## config.mk

```make
export PLATFORM = ihp-sg13g2
export DESIGN_NAME = axil_slave_regs_flat
export DESIGN_NICKNAME = d
export VERILOG_FILES = /design/src/rtl/axil_pkg.sv /design/src/rtl/axil_slave_regs_if.sv /design/src/rtl/axil_slave_regs.sv /design/src/flat_wrapper.sv
export SDC_FILE = /design/constraint.sdc
export NUM_CORES = 1
export LEC_CHECK = 0
export BUFFER_PORTS_ARGS = -buffer_cell sg13g2_buf_1
export CAP_MARGIN = 20
export CORE_MARGIN = 20
export CORE_UTILIZATION = 55
export CTS_CLUSTER_DIAMETER = 40
export DETAILED_ROUTE_END_ITERATION = 16
export GPL_TIMING_DRIVEN = 0
export HOLD_SLACK_MARGIN = 0.1
export PLACE_DENSITY_LB_ADDON = 0.05
export SYNTH_ARGS = -nofsm -noshare
export SYNTH_HDL_FRONTEND = slang
export SYNTH_SLANG_ARGS = --single-unit
```

## constraint.sdc

```tcl
create_clock -name i_clk -period 1.65 [get_ports i_clk]
set_input_delay 0.33 -clock i_clk [delete_from_list [all_inputs] [get_ports i_clk]]
set_output_delay 0.33 -clock i_clk [all_outputs]
set_load 0.02 [all_outputs]
```

## src/rtl/axil_pkg.sv

```systemverilog
// Shared AXI4-Lite response codes and the byte-strobe merge used by register writes.
// Pure types and functions; no timing or flow control of its own.
package axil_pkg;

  typedef enum logic [1:0] {
    RESP_OKAY   = 2'b00,
    RESP_SLVERR = 2'b10
  } resp_t;

  function automatic logic [31:0] strb_merge(input logic [31:0] old_word,
                                             input logic [31:0] new_word,
                                             input logic [3:0]  strb);
    logic [31:0] merged;
    merged = old_word;
    for (int b = 0; b < 4; b++) begin
      if (strb[b]) merged[8*b +: 8] = new_word[8*b +: 8];
    end
    return merged;
  endfunction

endpackage

```

## src/rtl/axil_slave_regs_if.sv

```systemverilog
// AXI4-Lite channel bundle (AW/W/B/AR/R) between a fabric master and a register completer.
// Plain wires; all latency and backpressure live in the endpoints.
interface axil_slave_regs_if #(
  parameter int ADDR_W = 8
);
  import axil_pkg::*;

  logic [ADDR_W-1:0] awaddr;
  logic              awvalid;
  logic              awready;
  logic [31:0]       wdata;
  logic [3:0]        wstrb;
  logic              wvalid;
  logic              wready;
  resp_t             bresp;
  logic              bvalid;
  logic              bready;
  logic [ADDR_W-1:0] araddr;
  logic              arvalid;
  logic              arready;
  logic [31:0]       rdata;
  resp_t             rresp;
  logic              rvalid;
  logic              rready;

  modport slave (
    input  awaddr, awvalid, wdata, wstrb, wvalid, bready, araddr, arvalid, rready,
    output awready, wready, bresp, bvalid, arready, rdata, rresp, rvalid
  );

  modport master (
    output awaddr, awvalid, wdata, wstrb, wvalid, bready, araddr, arvalid, rready,
    input  awready, wready, bresp, bvalid, arready, rdata, rresp, rvalid
  );

endinterface

```

## src/rtl/axil_slave_regs.sv

```systemverilog
// AXI4-Lite register bank, index 0 = read-only ID; write commits one cycle after both AW and W held,
// read data one cycle after AR; one outstanding each, B/R held until accepted. Option: AXIL_SLV_DECERR_EN.
module axil_slave_regs
  import axil_pkg::*;
#(
  parameter int          ADDR_W   = 8,
  parameter int          NREG     = 8,
  parameter logic [31:0] ID_VALUE = 32'h5249_5343
) (
  input  logic                 i_clk,
  input  logic                 i_rst,
  axil_slave_regs_if.slave     bus,
  output logic [NREG*32-1:0]   o_regs,
  output logic [NREG-1:0]      o_wr_pulse
);

  localparam int IDX_W = ADDR_W - 2;
  localparam int SEL_W = (NREG > 1) ? $clog2(NREG) : 1;

`ifdef AXIL_SLV_DECERR_EN
  localparam resp_t OOR_RESP = RESP_SLVERR;
`else
  localparam resp_t OOR_RESP = RESP_OKAY;
`endif

  logic              aw_held;
  logic              w_held;
  logic [IDX_W-1:0]  aw_idx;
  logic [31:0]       wdata_q;
  logic [3:0]        wstrb_q;
  logic              bvalid_q;
  resp_t             bresp_q;
  logic              rvalid_q;
  resp_t             rresp_q;
  logic [31:0]       rdata_q;
  logic [31:0]       regs_q [NREG];

  logic [IDX_W-1:0]  ar_idx;
  logic              aw_in_range;
  logic              ar_in_range;
  logic [SEL_W-1:0]  aw_sel;
  logic [SEL_W-1:0]  ar_sel;
  logic              unused_addr_lsbs;

  assign ar_idx           = bus.araddr[ADDR_W-1:2];
  assign aw_in_range      = int'(aw_idx) < NREG;
  assign ar_in_range      = int'(ar_idx) < NREG;
  assign aw_sel           = aw_idx[SEL_W-1:0];
  assign ar_sel           = ar_idx[SEL_W-1:0];
  assign unused_addr_lsbs = ^{bus.awaddr[1:0], bus.araddr[1:0]};

  assign bus.awready = !aw_held && !bvalid_q;
  assign bus.wready  = !w_held && !bvalid_q;
  assign bus.bvalid  = bvalid_q;
  assign bus.bresp   = bresp_q;
  assign bus.arready = !rvalid_q;
  assign bus.rvalid  = rvalid_q;
  assign bus.rresp   = rresp_q;
  assign bus.rdata   = rdata_q;

  always_ff @(posedge i_clk) begin
    if (i_rst) begin
      aw_held    <= 1'b0;
      w_held     <= 1'b0;
      aw_idx     <= '0;
      wdata_q    <= '0;
      wstrb_q    <= '0;
      bvalid_q   <= 1'b0;
      bresp_q    <= RESP_OKAY;
      o_wr_pulse <= '0;
      for (int k = 0; k < NREG; k++) regs_q[k] <= '0;
    end else begin
      o_wr_pulse <= '0;
      if (bvalid_q && bus.bready) bvalid_q <= 1'b0;
      if (bus.awvalid && bus.awready) begin
        aw_held <= 1'b1;
        aw_idx  <= bus.awaddr[ADDR_W-1:2];
      end
      if (bus.wvalid && bus.wready) begin
        w_held  <= 1'b1;
        wdata_q <= bus.wdata;
        wstrb_q <= bus.wstrb;
      end
      // Both halves held: commit; new AW/W cannot arrive this cycle since both readies are low.
      if (aw_held && w_held) begin
        aw_held  <= 1'b0;
        w_held   <= 1'b0;
        bvalid_q <= 1'b1;
        bresp_q  <= aw_in_range ? RESP_OKAY : OOR_RESP;
        if (aw_in_range && aw_idx != '0) begin
          regs_q[aw_sel]     <= strb_merge(regs_q[aw_sel], wdata_q, wstrb_q);
          o_wr_pulse[aw_sel] <= 1'b1;
        end
      end
    end
  end

  // Reads sample regs_q before any same-edge commit lands, so they return the pre-write value.
  always_ff @(posedge i_clk) begin
    if (i_rst) begin
      rvalid_q <= 1'b0;
      rresp_q  <= RESP_OKAY;
      rdata_q  <= '0;
    end else begin
      if (rvalid_q && bus.rready) rvalid_q <= 1'b0;
      if (bus.arvalid && bus.arready) begin
        rvalid_q <= 1'b1;
        rresp_q  <= ar_in_range ? RESP_OKAY : OOR_RESP;
        if (!ar_in_range)       rdata_q <= '0;
        else if (ar_idx == '0)  rdata_q <= ID_VALUE;
        else                    rdata_q <= regs_q[ar_sel];
      end
    end
  end

  always_comb begin
    o_regs = '0;
    for (int k = 0; k < NREG; k++) begin
      o_regs[32*k +: 32] = (k == 0) ? ID_VALUE : regs_q[k];
    end
  end

endmodule

```

## src/flat_wrapper.sv

```systemverilog
// flat-port wrapper written by rule: the top's interface ports become plain ports
module axil_slave_regs_flat import axil_pkg::*;
#(
  parameter int          ADDR_W   = 8,
  parameter int          NREG     = 8,
  parameter logic [31:0] ID_VALUE = 32'h5249_5343
)
  (i_clk, i_rst, o_regs, o_wr_pulse, bus_awaddr, bus_awvalid, bus_wdata, bus_wstrb, bus_wvalid, bus_bready, bus_araddr, bus_arvalid, bus_rready, bus_awready, bus_wready, bus_bresp, bus_bvalid, bus_arready, bus_rdata, bus_rresp, bus_rvalid);
  axil_slave_regs_if #(.ADDR_W(ADDR_W)) bus_i ();
  input  logic i_clk;
  input  logic i_rst;
  output logic [NREG*32-1:0] o_regs;
  output logic [NREG-1:0] o_wr_pulse;
  input wire logic [$bits(bus_i.awaddr)-1:0] bus_awaddr;
  input wire logic [$bits(bus_i.awvalid)-1:0] bus_awvalid;
  input wire logic [$bits(bus_i.wdata)-1:0] bus_wdata;
  input wire logic [$bits(bus_i.wstrb)-1:0] bus_wstrb;
  input wire logic [$bits(bus_i.wvalid)-1:0] bus_wvalid;
  input wire logic [$bits(bus_i.bready)-1:0] bus_bready;
  input wire logic [$bits(bus_i.araddr)-1:0] bus_araddr;
  input wire logic [$bits(bus_i.arvalid)-1:0] bus_arvalid;
  input wire logic [$bits(bus_i.rready)-1:0] bus_rready;
  output wire logic [$bits(bus_i.awready)-1:0] bus_awready;
  output wire logic [$bits(bus_i.wready)-1:0] bus_wready;
  output wire logic [$bits(bus_i.bresp)-1:0] bus_bresp;
  output wire logic [$bits(bus_i.bvalid)-1:0] bus_bvalid;
  output wire logic [$bits(bus_i.arready)-1:0] bus_arready;
  output wire logic [$bits(bus_i.rdata)-1:0] bus_rdata;
  output wire logic [$bits(bus_i.rresp)-1:0] bus_rresp;
  output wire logic [$bits(bus_i.rvalid)-1:0] bus_rvalid;
  assign bus_i.awaddr = bus_awaddr;
  assign bus_i.awvalid = bus_awvalid;
  assign bus_i.wdata = bus_wdata;
  assign bus_i.wstrb = bus_wstrb;
  assign bus_i.wvalid = bus_wvalid;
  assign bus_i.bready = bus_bready;
  assign bus_i.araddr = bus_araddr;
  assign bus_i.arvalid = bus_arvalid;
  assign bus_i.rready = bus_rready;
  assign bus_awready = bus_i.awready;
  assign bus_wready = bus_i.wready;
  assign bus_bresp = bus_i.bresp;
  assign bus_bvalid = bus_i.bvalid;
  assign bus_arready = bus_i.arready;
  assign bus_rdata = bus_i.rdata;
  assign bus_rresp = bus_i.rresp;
  assign bus_rvalid = bus_i.rvalid;
  axil_slave_regs #(.ADDR_W(ADDR_W), .NREG(NREG), .ID_VALUE(ID_VALUE)) u_core (.i_clk(i_clk), .i_rst(i_rst), .bus(bus_i), .o_regs(o_regs), .o_wr_pulse(o_wr_pulse));
endmodule
```

======== Word level (Yosys, flattened, before mapping) ========
Memory sizes are Yosys's and may differ from the RTL's.
Cells that the tools add are included.
cells by class
  order comparisons ....................... 4
  equal/unequal tests ..................... 4
  muxes and demuxes ....................... 33
  bitwise logic cells ..................... 2
  reduce and logical (&&, ||, !) cells .... 25
operator list
  cell                                                                number
  two-way mux 8 bit                                                   16
  two-way mux 32 bit                                                  3
  OR reduction 32 bit                                                 1
  != test 4 bit (second input constant)                               4
  less-than comparator 6 x 4 -> 1 bit (second input constant)         2
  two-way mux 1 bit                                                   11
  logical AND 1 bit                                                   10
  AND reduction 2 bit                                                 4
  zero test 6 bit                                                     1
  nonzero test 6 bit                                                  1
  zero test 1 bit                                                     4
  less-than comparator 3 x 4 -> 1 bit (second input constant)         1
  two-way mux 4 bit                                                   1
  nonzero test 2 bit                                                  2
  demux 1 bit (select 3 bit)                                          1
  greater-or-equal comparator 3 x 1 -> 1 bit (second input constant)  1
  two-way mux 3 bit                                                   1
  OR reduction 3 bit                                                  1
  NOT 1 bit                                                           2
  OR reduction 2 bit                                                  1
word-level totals
  bits in registers ....................... 86
  bits in writable memories ............... 256
  input bits .............................. 59
  output and inout port bits .............. 305
  word-level logic and storage cells ...... 78
  memories ................................ 1
memory list
  name           depth  bits a word  rd ports  clocked after Yosys merged registers in  write ports  line                   source
  u_core.regs_q  8      32           8         0                                        8            axil_slave_regs.sv:36  logic [31:0] regs_q [NREG];

======== Logic depth before layout (Yosys ltp) ========
Gate-level depths: netlist (run 1).
  depth in word-level cells ............... 9
  mapped depth ............................ 9
  depth with buffers taken out ............ 5

======== Least setup slack after synthesis (run 1) ========
OpenSTA, ideal clock, no wires.
  path kind ............................... in2reg
  start ................................... in bus_arvalid
  end ..................................... reg u_core.rdata_q[21], in the netlist u_core.bus.rdata[21]
  setup time .............................. 117 ps
  data arrival time ....................... 1212 ps
  required time ........................... 1533 ps
  setup slack ............................. 321 ps
  cell stages on the path ................. 9
  buffers on the path ..................... 4
  path through ............................ nand2b_1 buf_2 or4_1 buf_4 or2_1 buf_4 buf_8 nor4_1 a21o_1
between the ends
  cells in the longest elaborated chain, start to end .. 1
ends and longest elaborated chain
  what                    line                    source
  start: declaration      flat_wrapper.sv:21      input wire logic [$bits(bus_i.arvalid)-1:0] bus_arvalid;
  logical AND 1 bit       axil_slave_regs.sv:106  if (bus.arvalid && bus.arready) begin
  end signal: assignment  axil_slave_regs.sv:111  else rdata_q <= regs_q[ar_sel];
  end: declaration        axil_slave_regs.sv:35   logic [31:0] rdata_q;
Every way passes these cells.
A chain may end at the register's enable or synchronous reset.

======== Worst setup path in the final report (run 1) ========
  start ................................... in bus_araddr[2]
  end ..................................... reg u_core.rdata_q[13], in the netlist u_core.bus.rdata[13]
between the ends
  cells in the longest elaborated chain, start to end .. 3
  elaborated cells between the ends (all ways) .. 5
  classes of those cells .................. order compare: 1; mux: 2; reduce/logical: 1; memory: 1
ends and longest elaborated chain
  what                                                    line                    source
  start: declaration                                      flat_wrapper.sv:20      input wire logic [$bits(bus_i.araddr)-1:0] bus_araddr;
  memory (8 x 32 bit) or zero test 6 bit (tied branches)  -
  two-way mux 32 bit                                      axil_slave_regs.sv:110  else if (ar_idx == '0) rdata_q <= ID_VALUE;
  two-way mux 32 bit *                                    axil_slave_regs.sv:109  if (!ar_in_range) rdata_q <= '0;
Mark *: on every way between the ends. The rest lies on a longest branch, timed or not.

==> run_results.csv, run 1 <==
group,metric,value,unit
critical_path,r2r-start,"u_core.bus.rvalid$_SDFFE_PP0P_",
clocking,clk_pin_slew,0.02,ns
placed_design,gp_congestion,0.590,
global_routing,grt_first_pass_wirelength,122000,um
timing,finalCritPeriodShare,99.1,%
min_path,hold_depth,3,
yosys,ys.flop_type,"dfrbpq_1",
yosys,syn_area,28400,um^2
power_and_ir_drop,vdd_drop_max,11100,uV
critical_path,worst_setup_path_end_kind,"flip-flop",
yosys,synthTopCellsByArea,"dfrbpq_1, mux2_1, nor2b_1",
critical_path,critPathBufInv,6,
layout,area_delta_synth_final,36.5,%
critical_path,start_kind,"primary input",
global_routing,antenna_found_initial,0,
critical_path,worst_path_most_repeated_cell,"buf_2",
clocking,postCtsSetupRepairBufs,0,
floorplan,core_area,50500,um^2
yosys,netlist.area_leader.share,53.6,%
timing,clock_skew,0.0109,ns
power_and_ir_drop,total_power,22.3,mW
timing,maxClockFrequency,0.611,GHz
floorplan,fp.dieH,267,um
floorplan,nWellTaps,0,
floorplan,rows,59,
timing,setup_violations,0,
yosys,synth_warnings,1,
critical_path,r2r_setup_slack,0.06,ns
clocking,clockRootBuffer,"buf_8",
outcome,violations,"fanout limit",
yosys,seq_area_frac_synth,53.6,%
critical_path,path_delay_family,"buffers and inverters",
detailed_routing,avgRoutedWirePerCell,36.0,um
floorplan,dieWidth,267,um
clocking,htreeDepth,4,
yosys,ys_ff_latch,310,
critical_path,required,1.93,ns
timing,hold_viol_final,0,
yosys,synthCells,1503,
timing,drv_fanout,1,
global_routing,grt.overflow.total,0,
timing,fin_ws,0.0140,ns
power_and_ir_drop,p_per_area,576,nW/um^2
timing,rsz0062_at_grt,"no",
yosys,synth.distinct_cells,28,
detailed_routing,wirelength,86900,um
critical_path,cp_max_fo,8,
clocking,clockBufferDepth,3,
critical_path,cpMaxStageDelayCell,"buf_1",
layout,drive_gt1_share,7.80,%
critical_path,max_stage_delay,0.28,ns
timing,drv_slew,0,
critical_path,worst_ep_arrival_time,1.91,ns
timing,tightest_slew,0.414,ns
clocking,cts_tree,"done",
placed_design,place_hpwl,67400,um
layout,fin_nets,2429,
timing,slew_headroom,83.5,%
detailed_routing,dr.pass1.iters,6,
detailed_routing,ant_nets,0,
outcome,run_status,"finished with violations",
yosys,yosys.area.top_type,"dfrbpq_1",
critical_path,path_class,"in -> reg",
clocking,cts.sinks,310,
placed_design,place_ws,-0.688,ns
global_routing,globalRouteTotalUtil,15.6,%
clocking,clock_latency,0.40,ns
detailed_routing,drc,0,
min_path,min_from,"bus_wdata[7]",
detailed_routing,first_iter_violations,938,
detailed_routing,routed-via-count,13747,
min_path,min-delay-path-class,"in -> reg",
critical_path,worst_r2r_path_depth,11,
layout,num_antenna_cells,0,
detailed_routing,viasPerCell,5.70,
placed_design,portBuffers,320,
global_routing,grt_max_degree,17,
job,maxCapViolCount,0,
timing,min_period,1.64,ns
floorplan,fp.dieArea,71300,um^2
critical_path,cp_cell_sequence,"buf_2 -> buf_2 -> buf_2 -> buf_2 -> buf_2 -> buf_1 -> nand3b_1 -> a21oi_1 -> nor4_1 -> a21o_1",
power_and_ir_drop,p_leak,1020,nW
floorplan,start_util,56.1,%
clocking,cts_made_buffers,80,
critical_path,reg2reg_to,"u_core.bus.rdata[26]$_SDFFE_PP0P_",
min_path,min_to,"u_core.wdata_q[7]$_SDFFE_PP0P_",
floorplan,io_pins,364,
global_routing,grt_pass1_vias,13944,
yosys,synth_area_per_cell,18.9,um^2
==> placed cells by master, fill, tap and decap left out <==
cell / count
buf_1: 532
tiehi: 323
dfrbpq_1: 309
mux2_1: 261
nor2b_1: 208
nand2_1: 129
buf_16: 84
a21oi_1: 78
nor2_1: 50
o21ai_1: 40
inv_1: 38
dlygate4sd3_1: 37
nand2b_1: 34
a221oi_1: 31
buf_4: 30
nand3_1: 29
buf_2: 26
tielo: 24
or2_1: 20
nand3b_1: 18
a21o_1: 18
and2_1: 15
a22oi_1: 14
inv_2: 14
buf_8: 11
nor4_2: 10
nor4_1: 9
inv_4: 8
nor3_2: 4
nor3_1: 4
or4_1: 1
mux4_1: 1
dfrbpq_2: 1
==> routing by layer <==
metal   routed length, um  GRT usage, %
Metal5                105             0
Metal4               5170          1.10
Metal3              39200          25.4
Metal2              42400          37.3
==> worst max path at each step <==
stage	endpoint	depth (start not counted)	slack, ns	startpoint
2_1_floorplan	u_core.bus.rdata[21]$_SDFFE_PP0P_	9	0.32	bus_arvalid
6_report	u_core.bus.rdata[13]$_SDFFE_PP0P_	10	0.01	bus_araddr[2]
4_1_cts	u_core.bus.rdata[15]$_SDFFE_PP0P_	10	0.008	bus_araddr[3]
3_5_place_dp	u_core.bus.rdata[22]$_SDFFE_PP0P_	10	-0.69	bus_araddr[2]
3_3_place_gp	u_core.bus.rdata[15]$_SDFFE_PP0P_	7	-0.04	bus_araddr[3]
5_1_grt	u_core.regs_q[7][24]$_SDFFCE_PN0P_	7	0.01	u_core.aw_idx[5]$_SDFFE_PP0P_
==> cell families (layout without fill, tap and decap cells) <==
logic type / Yosys count / count (layout) / share of synthesized area, %
and+or+nand+nor: 531 / 531 / 16.6
other: 2 / 347 / 0.0512
AOI/OAI and AO/OA: 181 / 181 / 6.70
muxes: 262 / 262 / 16.8
buffers and inverters: 217 / 780 / 6.26
DFF: 310 / 310 / 53.6
==> cell type report <==
class	count	area (um^2)
fill	2126	11800
multi-input combinational	974	11400
clock inverter	31	238
timing repair buffer	440	3580
clock buffer	92	4000
inverter	29	158
tie	347	2520
sequential	310	15200
buffer	188	1620
==> through the flow <==
stage | cell area [um^2] | hold slack (ns) | std cells | utilization [%] | setup TNS (ns)
2_1_floorplan | 30900 | 0.288 | 1848 | - | 0
3_3_place_gp | 33200 | 0.296 | 2168 | 65.7 | -0.271
3_5_place_dp | 33800 | 0.301 | 2251 | 66.9 | -15.61
4_1_cts | 38600 | 0.100 | 2408 | 76.4 | 0
5_1_grt | 38700 | 0.102 | 2411 | 76.6 | 0
6_report | 38700 | 0.123 | 2411 | 76.6 | 0
==> report_power, final <==
part / switching (mW) / internal, mW
clock network: 3.16 / 7.83
logic: 0.715 / 0.291
registers: 0.0233 / 10.3
==> synth_stat cells, types with 7 or more instances <==
master,number
dfrbpq_1,310
mux2_1,261
nor2b_1,208
buf_1,145
nand2_1,129
a21oi_1,78
nor2_1,50
o21ai_1,40
nand2b_1,34
a221oi_1,31
inv_1,29
nand3_1,29
buf_4,27
or2_1,20
a21o_1,18
nand3b_1,18
and2_1,15
a22oi_1,14
buf_2,14
nor4_1,12
nor4_2,7
==> worst register-to-register path: stages, from the launching register on <==
cell and delay (ns):
dfrbpq_2 0.20, nand2b_1 0.09, buf_4 0.11, or4_1 0.23, buf_4 0.11, or2_1 0.10
buf_4 0.10, buf_8 0.10, buf_8 0.09, buf_4 0.12, nor4_2 0.15, a21o_1 0.09
==> state kept, by name, summed over array words and instances (netlist names) <==
signal	flops
u_core.o_wr_pulse	8
u_core.bus.bvalid	1
u_core.regs_q	224
u_core.aw_idx	6
u_core.bus.rvalid	1
u_core.bus.rdata	32
u_core.aw_held	1
u_core.wdata_q	32
u_core.w_held	1
u_core.wstrb_q	4
==> timing repair <==
item,in CTS,in global routing
endpoints found under the setup margin,27,35
hold endpoints to repair,34,3
hold buffers,34,3
gates resized for setup,13,12
pin swaps,0,4
(Power assumes the default switching activity.)
==> run 2, diff against run 1 <==
--- a/config.mk
+++ b/config.mk
@@ -5,6 +5,7 @@
 export SDC_FILE = /design/constraint.sdc
 export NUM_CORES = 1
 export LEC_CHECK = 0
+export ABC_AREA = 1
 export BUFFER_PORTS_ARGS = -buffer_cell sg13g2_buf_1
 export CAP_MARGIN = 20
 export CORE_MARGIN = 20
==> run 2 against run 1 <==
  * The flow still finishes with violations (fanout limit)
  * Power up 9.3%
  * Count of clock-buffer cells in the layout up 19
  * Fmax up 2.0%
  * Via count up 16%
  * First-iteration DRC count up 23%
  * Clock power up 16%
  * Combinational power up 21%
  * Sequential power about the same
  * Die area up 6.3%
  * Largest power group unchanged
==> run_results.csv, run 2 <==
group,metric,value,unit
layout,regMostFlops,"u_core.regs_q",
detailed_routing,avgRoutedWirePerCell,32.2,um
power_and_ir_drop,vdd_drop_max,14500,uV
global_routing,grt_max_degree,17,
job,maxCapViolCount,0,
clocking,clockRootBuffer,"buf_8",
layout,layout_commonest_cell,"buf_1",
global_routing,metal3_usage,25.1,%
floorplan,io_pins,364,
yosys,synth.distinct_cells,29,
yosys,synth_warnings,1,
power_and_ir_drop,combPwrFrac,5.0,%
floorplan,dieWidth,275,um
timing,rsz0062_at_grt,"no",
global_routing,globalRouteTotalUtil,15.6,%
power_and_ir_drop,p_leak,1130,nW
timing,setup_violations,0,
critical_path,path_class,"reg -> reg",
outcome,run_status,"finished with violations",
detailed_routing,wirelength,92400,um
detailed_routing,viasPerCell,5.57,
yosys,ys_ff_latch,310,
power_and_ir_drop,p_per_area,590,nW/um^2
power_and_ir_drop,switching_power,4.30,mW
outcome,violations,"fanout limit",
min_path,min-delay-path-class,"in -> reg",
clocking,clk_pin_slew,0.02,ns
timing,clock_skew,0.0104,ns
placed_design,placed_area,36100,um^2
timing,drv_fanout,1,
power_and_ir_drop,sw_frac_of_total,17.6,%
layout,layout_common_cells,"buf_1, nand2_1, tiehi",
global_routing,use_metal2,36.3,%
clocking,clockBufferDepth,3,
clocking,cts.sinks,310,
floorplan,fp.dieArea,75800,um^2
clocking,cts_tree,"done",
yosys,yosysMostFrequentCell,"nand2_1",
layout,area_delta_synth_final,35.6,%
timing,hold_viol_final,0,
placed_design,place_hpwl,75100,um
yosys,seq_area_frac_synth,49.9,%
yosys,synthCells,1943,
global_routing,use_metal4,2.46,%
power_and_ir_drop,power_frac_clock,52.4,%
timing,slew_headroom,84.9,%
power_and_ir_drop,seqPwrFrac,42.6,%
placed_design,portBuffers,319,
layout,stdcell_area,41300,um^2
global_routing,antenna_found_initial,0,
layout,num_antenna_cells,0,
yosys,synth_area_per_cell,15.7,um^2
detailed_routing,drc,0,
critical_path,worst_ep_arrival_time,1.87,ns
yosys,netlist.area_leader.share,49.9,%
power_and_ir_drop,intPower,20.1,mW
timing,drv_slew,0,
global_routing,grt_pass1_vias,15563,
detailed_routing,routed-via-count,16005,
floorplan,nWellTaps,0,
yosys,ys.flop_type,"dfrbpq_1",
timing,maxClockFrequency,0.623,GHz
detailed_routing,first_iter_violations,1157,
yosys,yosys.area.top_type,"dfrbpq_1",
clocking,clock_latency,0.40,ns
timing,timing.hold.ws,0.138,ns
global_routing,grt.overflow.total,0,
clocking,htreeDepth,4,
layout,drive_gt1_share,18.7,%
critical_path,worst_setup_path_end_kind,"flip-flop",
yosys,syn_area,30400,um^2
floorplan,fp.dieH,275,um
critical_path,required,1.92,ns
critical_path,start_kind,"flip-flop",
global_routing,grt_first_pass_wirelength,131000,um
floorplan,core_area,54100,um^2
layout,fin_nets,2874,
clocking,cts_made_buffers,83,
layout,largest_register_ffs,224,
timing,tightest_slew,0.379,ns
floorplan,start_util,56.3,%
yosys,synthTopCellsByArea,"dfrbpq_1, nand2_1, nand3_1",
global_routing,busiest_layer,"Metal2",
detailed_routing,dr.pass1.iters,5,
critical_path,cp_max_fo,8,
timing,finalCritPeriodShare,97.2,%
placed_design,gp_congestion,0.570,
detailed_routing,ant_nets,0,
timing,min_period,1.60,ns
yosys,netlist_top_cells_count,"nand2_1, dfrbpq_1, nand3_1",
floorplan,rows,61,
## run 2: final timing paths
check	start	to	slack (ns)	cells after the start
setup / recovery	u_core.bus.rvalid$_SDFFE_PP0P_	u_core.bus.rdata[27]$_SDFFE_PP0P_	0.05	11
hold / removal	bus_wdata[17]	u_core.wdata_q[17]$_SDFFE_PP0P_	0.14	3
setup reg to reg	u_core.bus.rvalid$_SDFFE_PP0P_	u_core.bus.rdata[27]$_SDFFE_PP0P_	0.05	11
hold reg to reg	u_core.bus.rdata[2]$_SDFFE_PP0P_	u_core.bus.rdata[2]$_SDFFE_PP0P_	0.30	2
## run 2: cell families after synthesis
family / after synthesis / synth area share (%)
AND/OR/NAND/NOR: 1138 / 32.4
flip-flops: 310 / 49.9
buffers and inverters: 302 / 12.0
AO/OA/AOI/OAI: 191 / 5.71
other: 2 / 0.0477
## run 2: through the flow
stage	worst slack (ns)	instances	power (mW)	util, %	setup TNS [ns]
6_report	0.0459	2871	24.4	76.3	0
5_1_grt	0.00348	2871	24.8	76.3	0
4_1_cts	0.00196	2868	24.3	76.2	0
3_5_place_dp	-0.576	2719	11.6	66.7	-103.04
3_3_place_gp	0.120	2607	11.5	65.2	0
2_1_floorplan	0.493	2288	11.2	-	0
## run 2: what timing repair did
item / CTS / global route
pin swaps: 0 / 1
setup buffers: 3 / 3
resized for setup: 9 / 19
cloned: 0 / 0
hold buffers: 5 / 0
setup endpoints to repair: 148 / 161
hold endpoints to repair: 5 / 0
## run 2: layer usage
metal	up-vias	part of all wire [%]	routed length (um)
Metal5	-	0.31	282
Metal4	24	8.7	8080
Metal3	751	45	41200
Metal2	7343	46	42800
Metal1	7887	-	-
## run 2: critical path, cell delays in order (launching register included)
cell and delay (ns):
dfrbpq_1 0.19, inv_2 0.03, nand2_1 0.05, buf_4 0.10
nand2b_1 0.09, buf_4 0.10, buf_2 0.18, buf_4 0.13
buf_2 0.17, a21oi_1 0.12, nand3_1 0.21, a21oi_1 0.10
## run 2: power groups by stage
stage,combinational [mW],clock [mW],sequential (mW)
3_5_place_dp,1.16,0,10.5
5_1_grt,1.33,13.1,10.4
4_1_cts,1.18,12.7,10.4
2_1_floorplan,0.732,0,10.5
6_report,1.22,12.8,10.4
3_3_place_gp,1.06,0,10.5
## run 2: final cells by class
| cell class | count | area (um^2) |
|---|---|---|
| tie cells | 347 | 2520 |
| fillers | 2385 | 12800 |
| clock inverters | 30 | 203 |
| flip-flops and latches | 310 | 15200 |
| clock buffers | 111 | 4820 |
| repair buffers | 442 | 3330 |
| multi-input cells | 1329 | 11600 |
| inverters | 119 | 1210 |
| plain buffers | 183 | 2450 |
